File: src/rtl/cam_sccb_init.sv
// cam_sccb_init
//   Write-only SCCB master that loads a fixed OV7670 register table after
//   reset (RGB565, QQVGA 160x120, divided PCLK) and can replay it on request.
//   Each entry is written as one three-byte frame: 0x42, reg, val.
//
// Ports
//   clk        in   single clock for all logic
//   rst        in   asynchronous, active-low reset
//   start      in   one-cycle pulse; replays the table, honoured only in DONE
//   sioc       out  SCCB clock, push-pull, idle high
//   siod_oe    out  1 pulls SIOD low, 0 releases it (external pull-up)
//   busy       out  high from reset release to table end, and during a replay
//   done       out  high in DONE only
//   idx        out  index of the table entry in flight or last sent
//   dbg_state  out  current FSM state (state_t encoding)
//
// Parameters
//   CLK_HZ, SCCB_HZ  quarter-bit divider QDIV = CLK_HZ/(4*SCCB_HZ), must be >= 2
//   PWRUP_CYC        wait after reset release and after the soft-reset entry
//
// Build option
//   CAM_COLORBAR_EN  when defined, COM7=0x16 and SCALING_YSC=0xB5 select the
//                    8-bar colour test pattern; table length and timing unchanged.

module cam_sccb_init #(
   parameter int unsigned CLK_HZ    = 25000000,
   parameter int unsigned SCCB_HZ   = 100000,
   parameter int unsigned PWRUP_CYC = 25000
) (
   input  logic       clk,
   input  logic       rst,
   input  logic       start,
   output logic       sioc,
   output logic       siod_oe,
   output logic       busy,
   output logic       done,
   output logic [4:0] idx,
   output logic [2:0] dbg_state
);

   localparam int unsigned QDIV = CLK_HZ / (4 * SCCB_HZ);
   localparam int unsigned QW   = (QDIV > 1) ? $clog2(QDIV) : 1;
   localparam int unsigned CW   = $clog2(PWRUP_CYC + 1);

   localparam logic [QW-1:0] Q_LAST       = QW'(QDIV - 1);
   localparam logic [CW-1:0] PWRUP_LAST   = CW'(PWRUP_CYC);
   localparam logic [CW-1:0] RSTWAIT_LAST = CW'(PWRUP_CYC - 1);
   localparam logic [4:0]    LAST_IDX     = 5'd11;
   localparam logic [4:0]    LAST_BIT     = 5'd26;
   localparam logic [7:0]    DEV_ADDR     = 8'h42;
   localparam logic [15:0]   SOFT_RESET   = 16'h1280;

`ifdef CAM_COLORBAR_EN
   localparam logic [7:0] COM7_VAL = 8'h16;
   localparam logic [7:0] SCALY_VAL = 8'hB5;
`else
   localparam logic [7:0] COM7_VAL = 8'h14;
   localparam logic [7:0] SCALY_VAL = 8'h35;
`endif

   typedef enum logic [2:0] {
      S_PWRUP, S_START, S_BIT, S_STOP, S_GAP, S_RSTWAIT, S_NEXT, S_DONE
   } state_t;

   function automatic logic [15:0] table_entry(input logic [4:0] i);
      case (i)
         5'd0:    table_entry = SOFT_RESET;
         5'd1:    table_entry = {8'h12, COM7_VAL};
         5'd2:    table_entry = 16'h40D0;
         5'd3:    table_entry = 16'h8C00;
         5'd4:    table_entry = 16'h0C04;
         5'd5:    table_entry = 16'h3E1A;
         5'd6:    table_entry = 16'h703A;
         5'd7:    table_entry = {8'h71, SCALY_VAL};
         5'd8:    table_entry = 16'h7222;
         5'd9:    table_entry = 16'h73F2;
         5'd10:   table_entry = 16'hA202;
         5'd11:   table_entry = 16'h1101;
         default: table_entry = 16'h0000;
      endcase
   endfunction

   state_t        state_q, state_d;
   logic [QW-1:0] qdiv_q, qdiv_d;
   logic [1:0]    qtr_q, qtr_d;
   logic [4:0]    bit_q, bit_d;
   logic [CW-1:0] cnt_q, cnt_d;
   logic [4:0]    idx_q, idx_d;
   logic          sioc_q, sioc_d;
   logic          siod_oe_q, siod_oe_d;
   logic          busy_q, busy_d;
   logic          done_q, done_d;

   logic          q_tick;
   logic [15:0]   entry;
   logic [26:0]   frame;

   always_comb begin
      state_d   = state_q;
      qdiv_d    = qdiv_q;
      qtr_d     = qtr_q;
      bit_d     = bit_q;
      cnt_d     = cnt_q;
      idx_d     = idx_q;
      sioc_d    = sioc_q;
      siod_oe_d = siod_oe_q;
      busy_d    = busy_q;
      done_d    = done_q;

      entry  = table_entry(idx_q);
      // The 9th bit of each byte is a 1 so SIOD is released for the slave's ACK.
      frame  = {DEV_ADDR, 1'b1, entry[15:8], 1'b1, entry[7:0], 1'b1};
      q_tick = (qdiv_q == Q_LAST);

      // The quarter divider only runs while a frame occupies the bus; it sits
      // at zero otherwise, so every frame state is entered on a quarter boundary.
      if ((state_q == S_START) || (state_q == S_BIT) ||
          (state_q == S_STOP)  || (state_q == S_GAP)) begin
         qdiv_d = q_tick ? '0 : qdiv_q + 1'b1;
         if (q_tick) qtr_d = qtr_q + 2'd1;
      end

      case (state_q)
         S_PWRUP: begin
            busy_d = 1'b1;
            if (cnt_q == PWRUP_LAST) begin
               cnt_d     = '0;
               siod_oe_d = 1'b1;          // START condition: SIOD falls, SIOC high
               state_d   = S_START;
            end else begin
               cnt_d = cnt_q + 1'b1;
            end
         end
         S_START: begin
            if (q_tick && (qtr_q == 2'd1)) begin
               sioc_d  = 1'b0;
               qtr_d   = '0;
               bit_d   = '0;
               state_d = S_BIT;
            end
         end
         S_BIT: begin
            // Data moves one cycle into quarter 0, when SIOC has been low for a
            // full cycle, so it never changes on the same edge SIOC falls.
            if ((qtr_q == 2'd0) && (qdiv_q == '0)) siod_oe_d = ~frame[LAST_BIT - bit_q];
            if (q_tick) begin
               case (qtr_q)
                  2'd0: sioc_d = 1'b1;
                  2'd2: sioc_d = 1'b0;
                  2'd3: begin
                     if (bit_q == LAST_BIT) state_d = S_STOP;
                     else bit_d = bit_q + 5'd1;
                  end
                  default: ;
               endcase
            end
         end
         S_STOP: begin
            if ((qtr_q == 2'd0) && (qdiv_q == '0)) siod_oe_d = 1'b1;
            if (q_tick) begin
               if (qtr_q == 2'd0) begin
                  sioc_d = 1'b1;
               end else if (qtr_q == 2'd1) begin
                  siod_oe_d = 1'b0;       // STOP condition: SIOD rises, SIOC high
               end else begin
                  qtr_d   = '0;
                  state_d = S_GAP;
               end
            end
         end
         S_GAP: begin
            if (q_tick && (qtr_q == 2'd3)) begin
               cnt_d   = '0;
               state_d = (entry == SOFT_RESET) ? S_RSTWAIT : S_NEXT;
            end
         end
         S_RSTWAIT: begin
            if (cnt_q == RSTWAIT_LAST) begin
               cnt_d   = '0;
               state_d = S_NEXT;
            end else begin
               cnt_d = cnt_q + 1'b1;
            end
         end
         S_NEXT: begin
            // idx keeps pointing at the last entry once the table is finished.
            if (idx_q == LAST_IDX) begin
               busy_d  = 1'b0;
               done_d  = 1'b1;
               state_d = S_DONE;
            end else begin
               idx_d     = idx_q + 5'd1;
               siod_oe_d = 1'b1;
               state_d   = S_START;
            end
         end
         S_DONE: begin
            if (start) begin
               idx_d     = '0;
               busy_d    = 1'b1;
               done_d    = 1'b0;
               siod_oe_d = 1'b1;
               state_d   = S_START;
            end
         end
         default: state_d = S_PWRUP;
      endcase
   end

   always_ff @(posedge clk or negedge rst) begin
      if (!rst) begin
         state_q   <= S_PWRUP;
         qdiv_q    <= '0;
         qtr_q     <= '0;
         bit_q     <= '0;
         cnt_q     <= '0;
         idx_q     <= '0;
         sioc_q    <= 1'b1;
         siod_oe_q <= 1'b0;
         busy_q    <= 1'b0;
         done_q    <= 1'b0;
      end else begin
         state_q   <= state_d;
         qdiv_q    <= qdiv_d;
         qtr_q     <= qtr_d;
         bit_q     <= bit_d;
         cnt_q     <= cnt_d;
         idx_q     <= idx_d;
         sioc_q    <= sioc_d;
         siod_oe_q <= siod_oe_d;
         busy_q    <= busy_d;
         done_q    <= done_d;
      end
   end

   assign sioc      = sioc_q;
   assign siod_oe   = siod_oe_q;
   assign busy      = busy_q;
   assign done      = done_q;
   assign idx       = idx_q;
   assign dbg_state = state_q;

endmodule

File: config.mk
export PLATFORM = ihp-sg13g2
export DESIGN_NAME = cam_sccb_init
export DESIGN_NICKNAME = d
export VERILOG_FILES = /design/src/rtl/cam_sccb_init.sv
export SDC_FILE = /design/constraint.sdc
export NUM_CORES = 1
export LEC_CHECK = 0
export ABC_CLOCK_PERIOD_IN_PS = 2200
export BUFFER_PORTS_ARGS = -buffer_cell sg13g2_buf_2
export CAP_MARGIN = 20
export CORE_MARGIN = 20
export CORE_UTILIZATION = 50
export CTS_BUF_LIST = sg13g2_buf_4 sg13g2_buf_8
export CTS_CLUSTER_SIZE = 6
export DETAILED_ROUTE_END_ITERATION = 7
export GPL_ROUTABILITY_DRIVEN = 0
export GPL_TIMING_DRIVEN = 0
export PLACE_DENSITY = 0.75
export SKIP_CTS_REPAIR_TIMING = 1
export SLEW_MARGIN = 20
export SYNTH_ARGS = -nofsm -noshare
export SYNTH_HDL_FRONTEND = slang
export SYNTH_SLANG_ARGS = --single-unit
File: constraint.sdc
create_clock -name clk -period 2.2 [get_ports clk]
set_input_delay 0.33 -clock clk [delete_from_list [all_inputs] [get_ports clk]]
set_output_delay 0.33 -clock clk [all_outputs]
set_load 0.1 [all_outputs]
Word level (Yosys, flattened, before mapping)

Memory sizes are Yosys's and may differ from the RTL's.
Index checks and enable logic that the tools add are counted.

Register bits after elaboration: 40
Memory bits (read-only): 256
Input bits: 3
Output and inout port bits: 12
Logic and storage cells: 132
Memories kept: 1

Add/subtract/negate cells: 6
$lt $le $gt $ge: 1
Equality and inequality tests: 33
Mux-type cells: 57
Bitwise logic cells: 1
Reduce and logical (&&, ||, !) cells: 23

Memories:

| name             | words | width | rd ports | clocked after Yosys merged registers in | wr ports | line | text |
|---|---|---|---|---|---|---|---|
| (name not given) | 16    | 16    | 1        | 0                                       | 0        | 66   | `case (i)` |

Operator list:

| operator                                                           | count |
|---|---|
| 15-bit 2-to-1 mux                                                  | 3 |
| 15-bit one-hot mux with 3 select lines                             | 1 |
| 3-bit 2-to-1 mux                                                   | 12 |
| 15-bit == test (second input constant)                             | 2 |
| 5-bit 2-to-1 mux                                                   | 6 |
| 3-bit one-hot mux with 8 select lines                              | 1 |
| 2-bit != test (second input constant)                              | 10 |
| 5-bit one-hot mux with 2 select lines                              | 2 |
| 16-bit by 13-bit == test with 1-bit output (second input constant) | 1 |
| 1-bit 2-to-1 mux                                                   | 16 |
| 16-bit 2-to-1 mux                                                  | 1 |
| 15-bit by 1-bit adder with 15-bit output (second input constant)   | 1 |
| 2-bit 2-to-1 mux                                                   | 7 |
| 3-bit == test (second input constant)                              | 4 |
| 2-bit by 1-bit != test with 1-bit output (second input constant)   | 6 |
| 11-bit AND reduction                                               | 1 |
| 5-bit by 1-bit adder with 5-bit output (second input constant)     | 2 |
| 5-bit AND reduction                                                | 2 |
| 3-bit AND reduction                                                | 3 |
| 3-bit nonzero test                                                 | 3 |
| 6-bit by 1-bit adder with 6-bit output (second input constant)     | 1 |
| 3-bit by 2-bit == test with 1-bit output (second input constant)   | 2 |
| 6-bit == test (second input constant)                              | 1 |
| 6-bit zero test                                                    | 1 |
| 24 further kinds                                                   | 32 |

Logic depth before layout (Yosys ltp)

Gate-level depths: netlist of the first run.

Depth in word-level cells: 9
Depth in mapped cells: 9
Depth with buffers taken out: 7

Worst setup path before layout of the first run

OpenSTA, ideal clock, no wires.

Path kind: register -> register
Start point: register idx_q[2] (netlist: idx[2])
End point: register siod_oe_q (netlist: siod_oe)
Library setup time: 124 ps
Arrival time: 1471 ps
Required time: 2076 ps
Setup slack: 606 ps
Stages on the path, launching flop included: 9
Path buffers: 2
Clock period less this slack: 1594 ps
Cell sequence: dfrbpq_1 > buf_1 > nor2b_1 > and2_1 > buf_1 > a221oi_1 > nand3_1 > nor4_1 > nor3_1

Cells in the longest elaborated chain, start to end: 7
Elaborated cells on any way between the ends: 10
Classes of those cells: eq/ne (2); mux (5); bitwise (1); reduce/logical (1); memory (1)

RTL lines:

| what                                      | line | text |
|---|---|---|
| start, declared                           | 88   | `logic [4:0] idx_q, idx_d;` |
| start signal, assigned                    | 228  | `idx_q <= idx_d;` |
| memory 16 x 16 bit                        | n/a  |  |
| 16-bit 2-to-1 mux                         | 66   |  |
| 1-bit binary-select mux with 5-bit select | 145  | `if ((qtr_q == 2'd0) && (qdiv_q == '0)) siod_oe_d = ~frame[LAST_BIT - bit_q];` |
| 1-bit 2-to-1 mux (implied by the code)    | 145  |  |
| 1-bit inverter                            | 145  |  |
| 1-bit 2-to-1 mux                          | 145  |  |
| 1-bit one-hot mux with 5 select lines     | 123  | `case (state_q)` |
| end signal, assigned                      | 230  | `siod_oe_q <= siod_oe_d;` |
| end, declared                             | 90   | `logic siod_oe_q, siod_oe_d;` |

Parallel ways exist; a longest one is shown, timed or not. The select of a mux whose other input is x is not followed.
A chain may end at the register's enable or synchronous reset.

Worst setup path in the final report of the first run

Start point: register qdiv_q[0]
End point: register cnt_q[8]

Cells in the longest elaborated chain, start to end: 4

RTL lines:

| what                                               | line | text |
|---|---|---|
| start, declared                                    | 84   | `logic [QW-1:0] qdiv_q, qdiv_d;` |
| start signal, assigned                             | 224  | `qdiv_q <= qdiv_d;` |
| 6-bit == test                                      | 113  | `q_tick = (qdiv_q == Q_LAST);` |
| 1-bit logical AND                                  | 172  | `if (q_tick && (qtr_q == 2'd3)) begin` |
| 2-bit by 1-bit != test with 1-bit output (no line) | n/a  |  |
| 2-bit AND reduction (no line)                      | n/a  |  |
| end signal, assigned                               | 227  | `cnt_q <= cnt_d;` |
| end, declared                                      | 87   | `logic [CW-1:0] cnt_q, cnt_d;` |

No other way between the ends.

==> results of run 1 <==
-- area by class of cell --
| cell class | count | area share (%) |
|---|---|---|
| Sequential cell | 40 | 33.8 |
| Clock buffer | 9 | 2.26 |
| Timing Repair Buffer | 45 | 6.08 |
| Inverter | 19 | 1.79 |
| Buffer | 28 | 3.60 |
| Multi-Input combinational cell | 312 | 52.4 |
-- power groups by stage --
| stage | Clock [mW] | Sequential [mW] | Combinational, mW |
|---|---|---|---|
| 2_1_floorplan | 0 | 0.965 | 0.000596 |
| 5_1_grt | 0.341 | 0.951 | 0.0158 |
| 4_1_cts | 0.317 | 0.952 | 0.0147 |
| 6_report | 0.309 | 0.953 | 0.0144 |
| 3_5_place_dp | 0 | 0.964 | 0.0147 |
| 3_3_place_gp | 0 | 0.964 | 0.0112 |
-- placed cells by master (no fill, tap or decap) --
master / netlist / final
o21ai_1: 43 / 43
nor2b_2: 1 / 1
nor4_1: 12 / 12
nand3b_1: 3 / 3
and3_1: 3 / 3
nor2_1: 39 / 39
a21oi_1: 29 / 29
buf_2: 3 / 17
a221oi_1: 7 / 7
nand2_1: 41 / 41
and4_2: 1 / 1
or2_1: 5 / 5
xnor2_1: 9 / 9
nand3_1: 18 / 18
nor3_1: 17 / 17
inv_1: 19 / 19
and2_1: 9 / 9
nor4_2: 1 / 1
a21o_1: 8 / 8
a22oi_1: 10 / 10
nand4_1: 12 / 12
nand2b_1: 18 / 18
mux2_1: 5 / 5
and4_1: 3 / 3
or3_1: 1 / 1
nor3_2: 1 / 1
nor2b_1: 6 / 6
xor2_1: 9 / 9
dfrbpq_1: 40 / 40
buf_4: 0 / 9
a21oi_2: 1 / 1
buf_1: 25 / 56
-- tightest hold or removal path, cell delays in order, from the launching register on --
cell,delay (ns)
dfrbpq_1,0.19
a21oi_1,0.05
nor2_1,0.04
-- metal layers --
layer | vias up | wire length [um] | GRT usage, %
Metal5 | - | 14 | 0
Metal1 | 1538 | - | -
Metal3 | 106 | 4470 | 10.8
Metal4 | 3 | 604 | 0.0232
Metal2 | 1407 | 5220 | 18.5
-- logic make-up (layout without fill, tap and decap cells) --
group | after synthesis | count (layout) | share of synthesized area, %
and+or+nand+nor | 191 | 191 | 32.1
AOI/OAI and AO/OA | 98 | 98 | 18.5
buffers and inverters | 47 | 101 | 5.88
DFF | 40 | 40 | 36.9
xor gates and xnor gates | 18 | 18 | 4.92
muxes | 5 | 5 | 1.71
-- worst paths after layout --
path                                             from                   end  slack [ns]  cells after the start
worst max-delay path            qdiv_q[0]$_DFFE_PN0P_  cnt_q[8]$_DFFE_PN0P_        0.44                      9
worst min-delay path                 done$_DFFE_PN0P_      done$_DFFE_PN0P_        0.32                      2
worst max register to register  qdiv_q[0]$_DFFE_PN0P_  cnt_q[8]$_DFFE_PN0P_        0.44                      9
worst min register to register       done$_DFFE_PN0P_      done$_DFFE_PN0P_        0.32                      2
max in group asynchronous                         rst    qtr_q[0]$_DFF_PN0_        1.23                      4
min in group asynchronous                         rst      sioc$_DFFE_PN1P_        0.44                      2
-- metrics by stage --
stage                     instances  hold slack, ns  utilization [%]  power (mW)  worst slack [ns]
after floorplan                 399           0.292                -       0.965             0.606
after global placement          413           0.293             53.8       0.975             0.615
after detailed placement        444           0.304             56.1       0.979             0.481
after CTS                       453           0.318             57.4        1.28             0.458
after global routing            453           0.345             57.4        1.31             0.280
final                           453           0.316             57.4        1.28             0.445
-- sequential cells by signal (all words and copies together) (netlist names) --
register   cells
cnt_q         15
qdiv_q         6
bit_q          5
idx            5
dbg_state      3
qtr_q          2
busy           1
done           1
sioc           1
siod_oe        1
==> impl_metrics.json, run 1 <==
{
  "outcome": "finished, final reports clean",
  "synth_cell_type_count": 31,
  "pwr-share-comb_pct": 1.1,
  "cts_buffer_depth": 2,
  "fillers": 592,
  "path_buf_inv": 2,
  "fin_skew_ns": 0.00775,
  "start_util_pct": 52.6,
  "arrival_ns": 1.85,
  "vias_per_cell": 6.74,
  "power.share.switching_pct": 13.4,
  "start_kind": "flop",
  "cts_tree": "done",
  "ys_top_cells_by_count": "43 x o21ai_1, 41 x nand2_1, 40 x dfrbpq_1, 39 x nor2_1, 29 x a21oi_1",
  "taps": 0,
  "dp_hpwl_mm": 7.93,
  "cp.required_ns": 2.30,
  "numPortBuffers": 14,
  "fin_crit_sh_pct": 79.8,
  "antenna_cells": 0,
  "cp_top_family": "simple AND/OR/NAND/NOR gates",
  "drive_gt1_share_pct": 6.84,
  "path_cells": "nand2_1, nor3_2, nand3_1, a21oi_2, buf_2, buf_1, nand3_1, xor2_1, nor2_1",
  "die_h_um": 143,
  "synth_top_area_share_pct": 36.9,
  "grt_pass1_wl_mm": 16.8,
  "yosysMostFrequentCell": "o21ai_1",
  "rows": 26,
  "drtIter0Drc": 210,
  "setup_viol": 0,
  "power_density_mw_per_mm2": 220,
  "ys_seq_area_share_pct": 36.9,
  "end_kind": "flop",
  "critical_path_class": "reg2reg",
  "p_switching_uw": 170,
  "ff_latch_area_sq_mm": 0.00196,
  "synth-warning-count": 1,
  "power_leakage_nw": 287,
  "fmax_mhz": 570,
  "clkLatencyLatePin_ns": 0.22,
  "critPathMaxFanout": 8,
  "seq_power_share_pct": 74.6,
  "dieArea_sq_mm": 0.0205,
  "p_int_mw": 1.11,
  "synth-main-ff-cell": "dfrbpq_1",
  "ir_drop_v": 0.00300,
  "syn_inst": 399,
  "cpPeakStageDelay_ns": 0.25,
  "cts-htree-levels": 3,
  "synth_area_sq_mm": 0.00531,
  "coreArea_sq_mm": 0.0101,
  "relSlewSlack_pct": 82.3,
  "syn_area_per_cell_sq_um": 13.3,
  "clkTransAtPathRegs_ns": 0.04,
  "grt_pass1_vias": 2932,
  "finalMaxSlewViolations": 0,
  "wl_per_cell_um": 22.8,
  "hold_viol_final": 0,
  "period_needed_ns": 1.76,
  "vias": 3054,
  "multiInputGateArea_sq_mm": 0.00304,
  "synthesis.nets": 402,
  "die_x_um": 143,
  "drt_pass1_iterations": 4,
  "critPathSlowestCell": "dfrbpq_1",
  "yosysTopAreaCell": "dfrbpq_1",
  "area_growth_pct": 9.09,
  "crit_top_cell": "nand3_1",
  "maxCapViolCount": 0,
  "rsz0062_at_grt": "false",
  "route.detailed.drc": 0,
  "cts.sinks": 40,
  "placed_cell_area_sq_mm": 0.00566,
  "stdcell_area_sq_mm": 0.00579,
  "finalWirelength_mm": 10.3,
  "track_usage_pct": 7.09,
  "grt_max_degree": 9,
  "synth_seq_cells": 40,
  "synthTopCellsByArea": "dfrbpq_1 37%, o21ai_1 7.4%, nand2_1 5.6%",
  "cts-buffers-inserted": 9,
  "detail-route-antenna-nets": 0,
  "hp-class": "reg2reg",
  "clkPwrFrac_pct": 24.2,
  "gr-total-overflow": 0,
  "grt_antenna_before_repair": 0,
  "cts_root_buf": "buf_4",
  "worst_pin_slew_ns": 0.444,
  "setup_tns_ns": 0,
  "drv_fanout": 0,
  "pin_count": 15,
  "fin_nets": 458
}
(Power assumes the default switching activity.)
==> run 2: changes to the inputs <==
ABC_CLOCK_PERIOD_IN_PS = 1700   (was 2200)
clock period = 1.7 ns   (was 2.2 ns; I/O delays follow)
==> impl_metrics.json, run 2 (synthesis results as in run 1) <==
{
  "start_util_pct": 52.6,
  "ir_drop_v": 0.00386,
  "track_usage_pct": 7.09,
  "power_leakage_nw": 283,
  "start_kind": "flop",
  "placed_cell_area_sq_mm": 0.00566,
  "grt_antenna_before_repair": 0,
  "critPathSlowestCell": "dfrbpq_1",
  "grt_max_degree": 9,
  "dp_hpwl_mm": 7.93,
  "grt_pass1_wl_mm": 16.8,
  "dieArea_sq_mm": 0.0205,
  "cts.sinks": 40,
  "critical_path_class": "reg2reg",
  "fillers": 595,
  "detail-route-antenna-nets": 0,
  "final_common_cell": "buf_1",
  "multiInputGateArea_sq_mm": 0.00304,
  "antenna_cells": 0,
  "p_int_mw": 1.43,
  "period_needed_ns": 1.60,
  "fin_cells": 459,
  "rows": 26,
  "drtIter0Drc": 257,
  "die_h_um": 143,
  "path_cells": "nand2b_1, nor3_2, nand3_1, buf_4, a21oi_2, buf_2, buf_2, nand3_1, xor2_1, nor2_1",
  "top_regs": "cnt_q: 15 flops, qdiv_q: 6 flops",
  "grt_pass1_vias": 2932,
  "drt-metal2-wl_mm": 5.18,
  "gr-total-overflow": 0,
  "power_density_mw_per_mm2": 282,
  "largest_register_ff_count": 15,
  "cts-buffers-inserted": 9,
  "critPathMaxFanout": 8,
  "wl_per_cell_um": 22.8,
  "area_growth_pct": 10.2,
  "fin_skew_ns": 0.00721,
  "ff_latch_area_sq_mm": 0.00196,
  "dr.max_layer_used": "Metal5",
  "pin_count": 15,
  "pwr-share-comb_pct": 1.1,
  "p_switching_uw": 219,
  "seq_power_share_pct": 74.7,
  "cts_tree": "done",
  "path_buf_inv": 3,
  "cp_top_family": "simple AND/OR/NAND/NOR gates",
  "fin_total_pwr_mw": 1.65,
  "vias_per_cell": 6.86,
  "drive_gt1_share_pct": 7.63,
  "finalMaxSlewViolations": 0,
  "top_register": "cnt_q",
  "clkLatencyLatePin_ns": 0.23,
  "end_kind": "flop",
  "coreArea_sq_mm": 0.0101,
  "drv_fanout": 0,
  "numPortBuffers": 14,
  "fin_nets": 464,
  "metal4_wirelength_um": 864,
  "cts-htree-levels": 3,
  "wl_metal3_mm": 4.44,
  "hp-class": "reg2reg",
  "stdcell_area_sq_mm": 0.00585,
  "outcome": "finished, final reports clean",
  "cpPeakStageDelay_ns": 0.23,
  "cts_root_buf": "buf_4",
  "arrival_ns": 1.70,
  "cts_buffer_depth": 2,
  "taps": 0,
  "clkPwrFrac_pct": 24.1,
  "cp.required_ns": 1.80,
  "final_cell_mix": "58 x buf_1, 43 x o21ai_1, 41 x nand2_1",
  "die_x_um": 143,
  "vias": 3151,
  "dp.cells": 444,
  "maxCapViolCount": 0,
  "relSlewSlack_pct": 82.5,
  "power.share.switching_pct": 13.3,
  "fmax_mhz": 626,
  "clkTransAtPathRegs_ns": 0.04,
  "setup_viol": 0,
  "worst_pin_slew_ns": 0.440,
  "route.detailed.drc": 0,
  "drt_pass1_iterations": 4,
  "hold_viol_final": 0,
  "finalWirelength_mm": 10.5,
  "fin_crit_sh_pct": 93.9
}
## run 2: cell count changes in the layout (fill, tap and decap cells not counted)
cell / delta
buf_1: +2
buf_2: +3
buf_4: +1
## run 2: cell type report
cell class | instances | area share (%)
multi-input combinational | 312 | 51.9
clock buffer | 9 | 2.23
buffer | 28 | 3.57
sequential | 40 | 33.5
inverter | 19 | 1.77
timing repair buffer | 51 | 6.98
## run 2: power by group through the flow
stage	sequential, mW	clock [mW]	combinational, mW
after floorplan	1.25	0	0.000760
after global placement	1.25	0	0.0145
after detailed placement	1.25	0	0.0190
after CTS	1.23	0.410	0.0190
after global routing	1.23	0.442	0.0205
final	1.23	0.398	0.0187
## run 2: worst paths after layout
path / endpoint / slack, ns / cells past startpoint / startpoint
hold reg to reg: done$_DFFE_PN0P_ / 0.32 / 2 / done$_DFFE_PN0P_
setup reg to reg: cnt_q[8]$_DFFE_PN0P_ / 0.10 / 10 / qdiv_q[1]$_DFFE_PN0P_
min in group asynchronous: sioc$_DFFE_PN1P_ / 0.37 / 2 / rst
setup / recovery: cnt_q[8]$_DFFE_PN0P_ / 0.10 / 10 / qdiv_q[1]$_DFFE_PN0P_
max in group asynchronous: qtr_q[0]$_DFF_PN0_ / 0.80 / 4 / rst
hold / removal: done$_DFFE_PN0P_ / 0.32 / 2 / done$_DFFE_PN0P_
## run 2: per-stage QoR
stage	utilization, %	hold WS [ns]	setup TNS (ns)	setup slack [ns]
after detailed placement	56.1	0.304	-0.0227	-0.0191
after floorplan	-	0.292	0	0.106
final	57.9	0.317	0	0.103
after CTS	57.4	0.297	-0.0670	-0.0419
after global placement	53.8	0.293	0	0.115
after global routing	57.9	0.295	-0.0239	-0.0220
## run 2: layer usage
layer   global-route usage (%)  vias to the layer above
Metal1                       -                     1550
Metal2                    18.5                     1443
Metal3                    10.8                      156
Metal4                  0.0232                        2
Metal5                       0                        -
## run 2: worst reg2reg max path: stages, from the launching register on
cell,delay [ns]
dfrbpq_1,0.23
nand2b_1,0.13
nor3_2,0.16
nand3_1,0.12
buf_4,0.11
a21oi_2,0.17
buf_2,0.14
buf_2,0.12
nand3_1,0.12
xor2_1,0.12
nor2_1,0.06
==> run 3: changes to the inputs <==
ABC_AREA = 1   (was default)
PLACE_DENSITY = 0.76   (was 0.75)
==> impl_metrics.json, run 3 <==
{
  "outcome": "finished, final reports clean",
  "fin_nets": 433,
  "vias_per_cell": 5.77,
  "final_cell_mix": "79 x nand2_1, 65 x nor2_1, 64 x inv_1",
  "dp.cells": 418,
  "finalWirelength_mm": 7.95,
  "die_h_um": 137,
  "top_regs": "cnt_q: 15 flops, qdiv_q: 6 flops",
  "power_leakage_nw": 271,
  "synth_top_area_share_pct": 41.2,
  "area_growth_pct": 7.60,
  "die_x_um": 137,
  "track_usage_pct": 5.86,
  "rsz0062_at_grt": "false",
  "ir_drop_v": 0.00301,
  "setup_tns_ns": 0,
  "synthesis.nets": 395,
  "largest_register_ff_count": 15,
  "ys_top_cells_by_count": "79 x nand2_1, 66 x nor2_1, 65 x inv_1, 40 x dfrbpq_1, 29 x a21oi_1",
  "synth_area_sq_mm": 0.00475,
  "setup_viol": 0,
  "route.detailed.drc": 0,
  "cts_root_buf": "buf_4",
  "critPathMaxFanout": 8,
  "syn_inst": 392,
  "cp_top_family": "simple AND/OR/NAND/NOR gates",
  "drtIter0Drc": 97,
  "drv_fanout": 0,
  "top_register": "cnt_q",
  "syn_area_per_cell_sq_um": 12.1,
  "hold_viol_final": 0,
  "synthTopCellsByArea": "dfrbpq_1 41%, nand2_1 12%, nor2_1 10%",
  "maxCapViolCount": 0,
  "cp.required_ns": 1.79,
  "ys_seq_area_share_pct": 41.2,
  "cts-buffers-inserted": 9,
  "dp_hpwl_mm": 6.35,
  "cts_buffer_depth": 2,
  "gr-total-overflow": 0,
  "dieArea_sq_mm": 0.0189,
  "wl_per_cell_um": 18.6,
  "path_buf_inv": 3,
  "path_cells": "inv_1, nor2_1, inv_1, nor2_2, o21ai_1, o21ai_1, nand2_1, inv_1, nand2_1, o21ai_1",
  "final_util_pct": 55.8,
  "numPortBuffers": 14,
  "drt-metal2-wl_mm": 3.96,
  "synth_seq_cells": 40,
  "antenna_cells": 0,
  "period_needed_ns": 1.54,
  "metal4_wirelength_um": 179,
  "synth_cell_type_count": 24,
  "yosysMostFrequentCell": "nand2_1",
  "start_kind": "flop",
  "coreArea_sq_mm": 0.00916,
  "power_density_mw_per_mm2": 323,
  "fillers": 529,
  "detail-route-antenna-nets": 0,
  "hp-class": "reg2reg",
  "end_kind": "flop",
  "drt_pass1_iterations": 4,
  "grt_max_degree": 9,
  "taps": 0,
  "grt_pass1_wl_mm": 13.1,
  "vias": 2471,
  "grt_antenna_before_repair": 0,
  "rows": 25,
  "synth-warning-count": 1,
  "pin_count": 15,
  "worst_pin_slew_ns": 0.289,
  "cpPeakStageDelay_ns": 0.28,
  "arrival_ns": 1.63,
  "relSlewSlack_pct": 88.5,
  "worst-path-stages": 10,
  "fmax_mhz": 648,
  "fin_skew_ns": 0.00538,
  "critical_path_class": "reg2reg",
  "placed_cell_area_sq_mm": 0.00497,
  "drive_gt1_share_pct": 9.81,
  "grt_pass1_vias": 2463,
  "start_util_pct": 51.9,
  "cts.sinks": 40,
  "clkTransAtPathRegs_ns": 0.04,
  "wl_metal3_mm": 3.80,
  "clkLatencyLatePin_ns": 0.22,
  "final_common_cell": "nand2_1",
  "fin_cells": 428,
  "finalMaxSlewViolations": 0,
  "synth-main-ff-cell": "dfrbpq_1",
  "stdcell_area_sq_mm": 0.00511,
  "cts_tree": "done",
  "cts-htree-levels": 3,
  "yosysTopAreaCell": "dfrbpq_1",
  "reg2reg_depth": 10,
  "critPathSlowestCell": "dfrbpq_1",
  "fin_crit_sh_pct": 90.8,
  "whs_path_depth": 2
}
-- run 3: path summary, 6_finish.rpt --
kind | start | end | slack (ns)
min in group asynchronous | rst | cnt_q[8]$_DFFE_PN0P_ | 0.34
hold reg to reg | sioc$_DFFE_PN1P_ | sioc$_DFFE_PN1P_ | 0.29
max in group asynchronous | rst | cnt_q[0]$_DFFE_PN0P_ | 0.87
hold / removal | sioc$_DFFE_PN1P_ | sioc$_DFFE_PN1P_ | 0.29
setup / recovery | dbg_state[1]$_DFFE_PN0P_ | bit_q[4]$_DFFE_PN0P_ | 0.16
setup reg to reg | dbg_state[1]$_DFFE_PN0P_ | bit_q[4]$_DFFE_PN0P_ | 0.16
-- run 3: cell type report --
class | count | area [sq um] | area share, %
flip-flops and latches | 40 | 1960 | 38.3
repair buffers | 27 | 225 | 4.40
multi-input cells | 281 | 2390 | 46.8
plain buffers | 3 | 27.2 | 0.532
clock buffers | 9 | 131 | 2.56
inverters | 68 | 377 | 7.38
-- run 3: cells by family after synthesis --
group                     after synthesis  share of synthesized area (%)
and+or+nand+nor                       215                           36.8
buffers and inverters                  71                           8.48
AOI/OAI and AO/OA                      61                           11.9
DFF                                    40                           41.2
xor gates and xnor gates                5                           1.53
-- run 3: routing by layer --
metal	up-vias	global-route usage, %	part of all wire (%)
Metal1	1356	-	-
Metal2	1078	13.6	50
Metal3	35	10.2	48
Metal4	2	0	2.3
Metal5	-	0	0.088
-- run 3: tightest hold or removal path, stage by stage, from the launching register on --
cell,delay (ns)
dfrbpq_1,0.18
nand2_1,0.04
o21ai_1,0.04
-- run 3: report_power, final --
group          switching, mW  internal, mW
sequential                 0          1.25
clock                  0.193         0.194
combinational         0.0135       0.00368
total                  0.206          1.44
-- run 3: through the flow --
| stage | hold WS [ns] | setup slack, ns | power [mW] |
|---|---|---|---|
| 3_3_place_gp | 0.278 | 0.224 | 1.27 |
| 5_1_grt | 0.322 | 0.0138 | 1.69 |
| 3_5_place_dp | 0.284 | 0.125 | 1.28 |
| 2_1_floorplan | 0.265 | 0.138 | 1.26 |
| 4_1_cts | 0.296 | 0.0984 | 1.66 |
| 6_report | 0.295 | 0.157 | 1.65 |
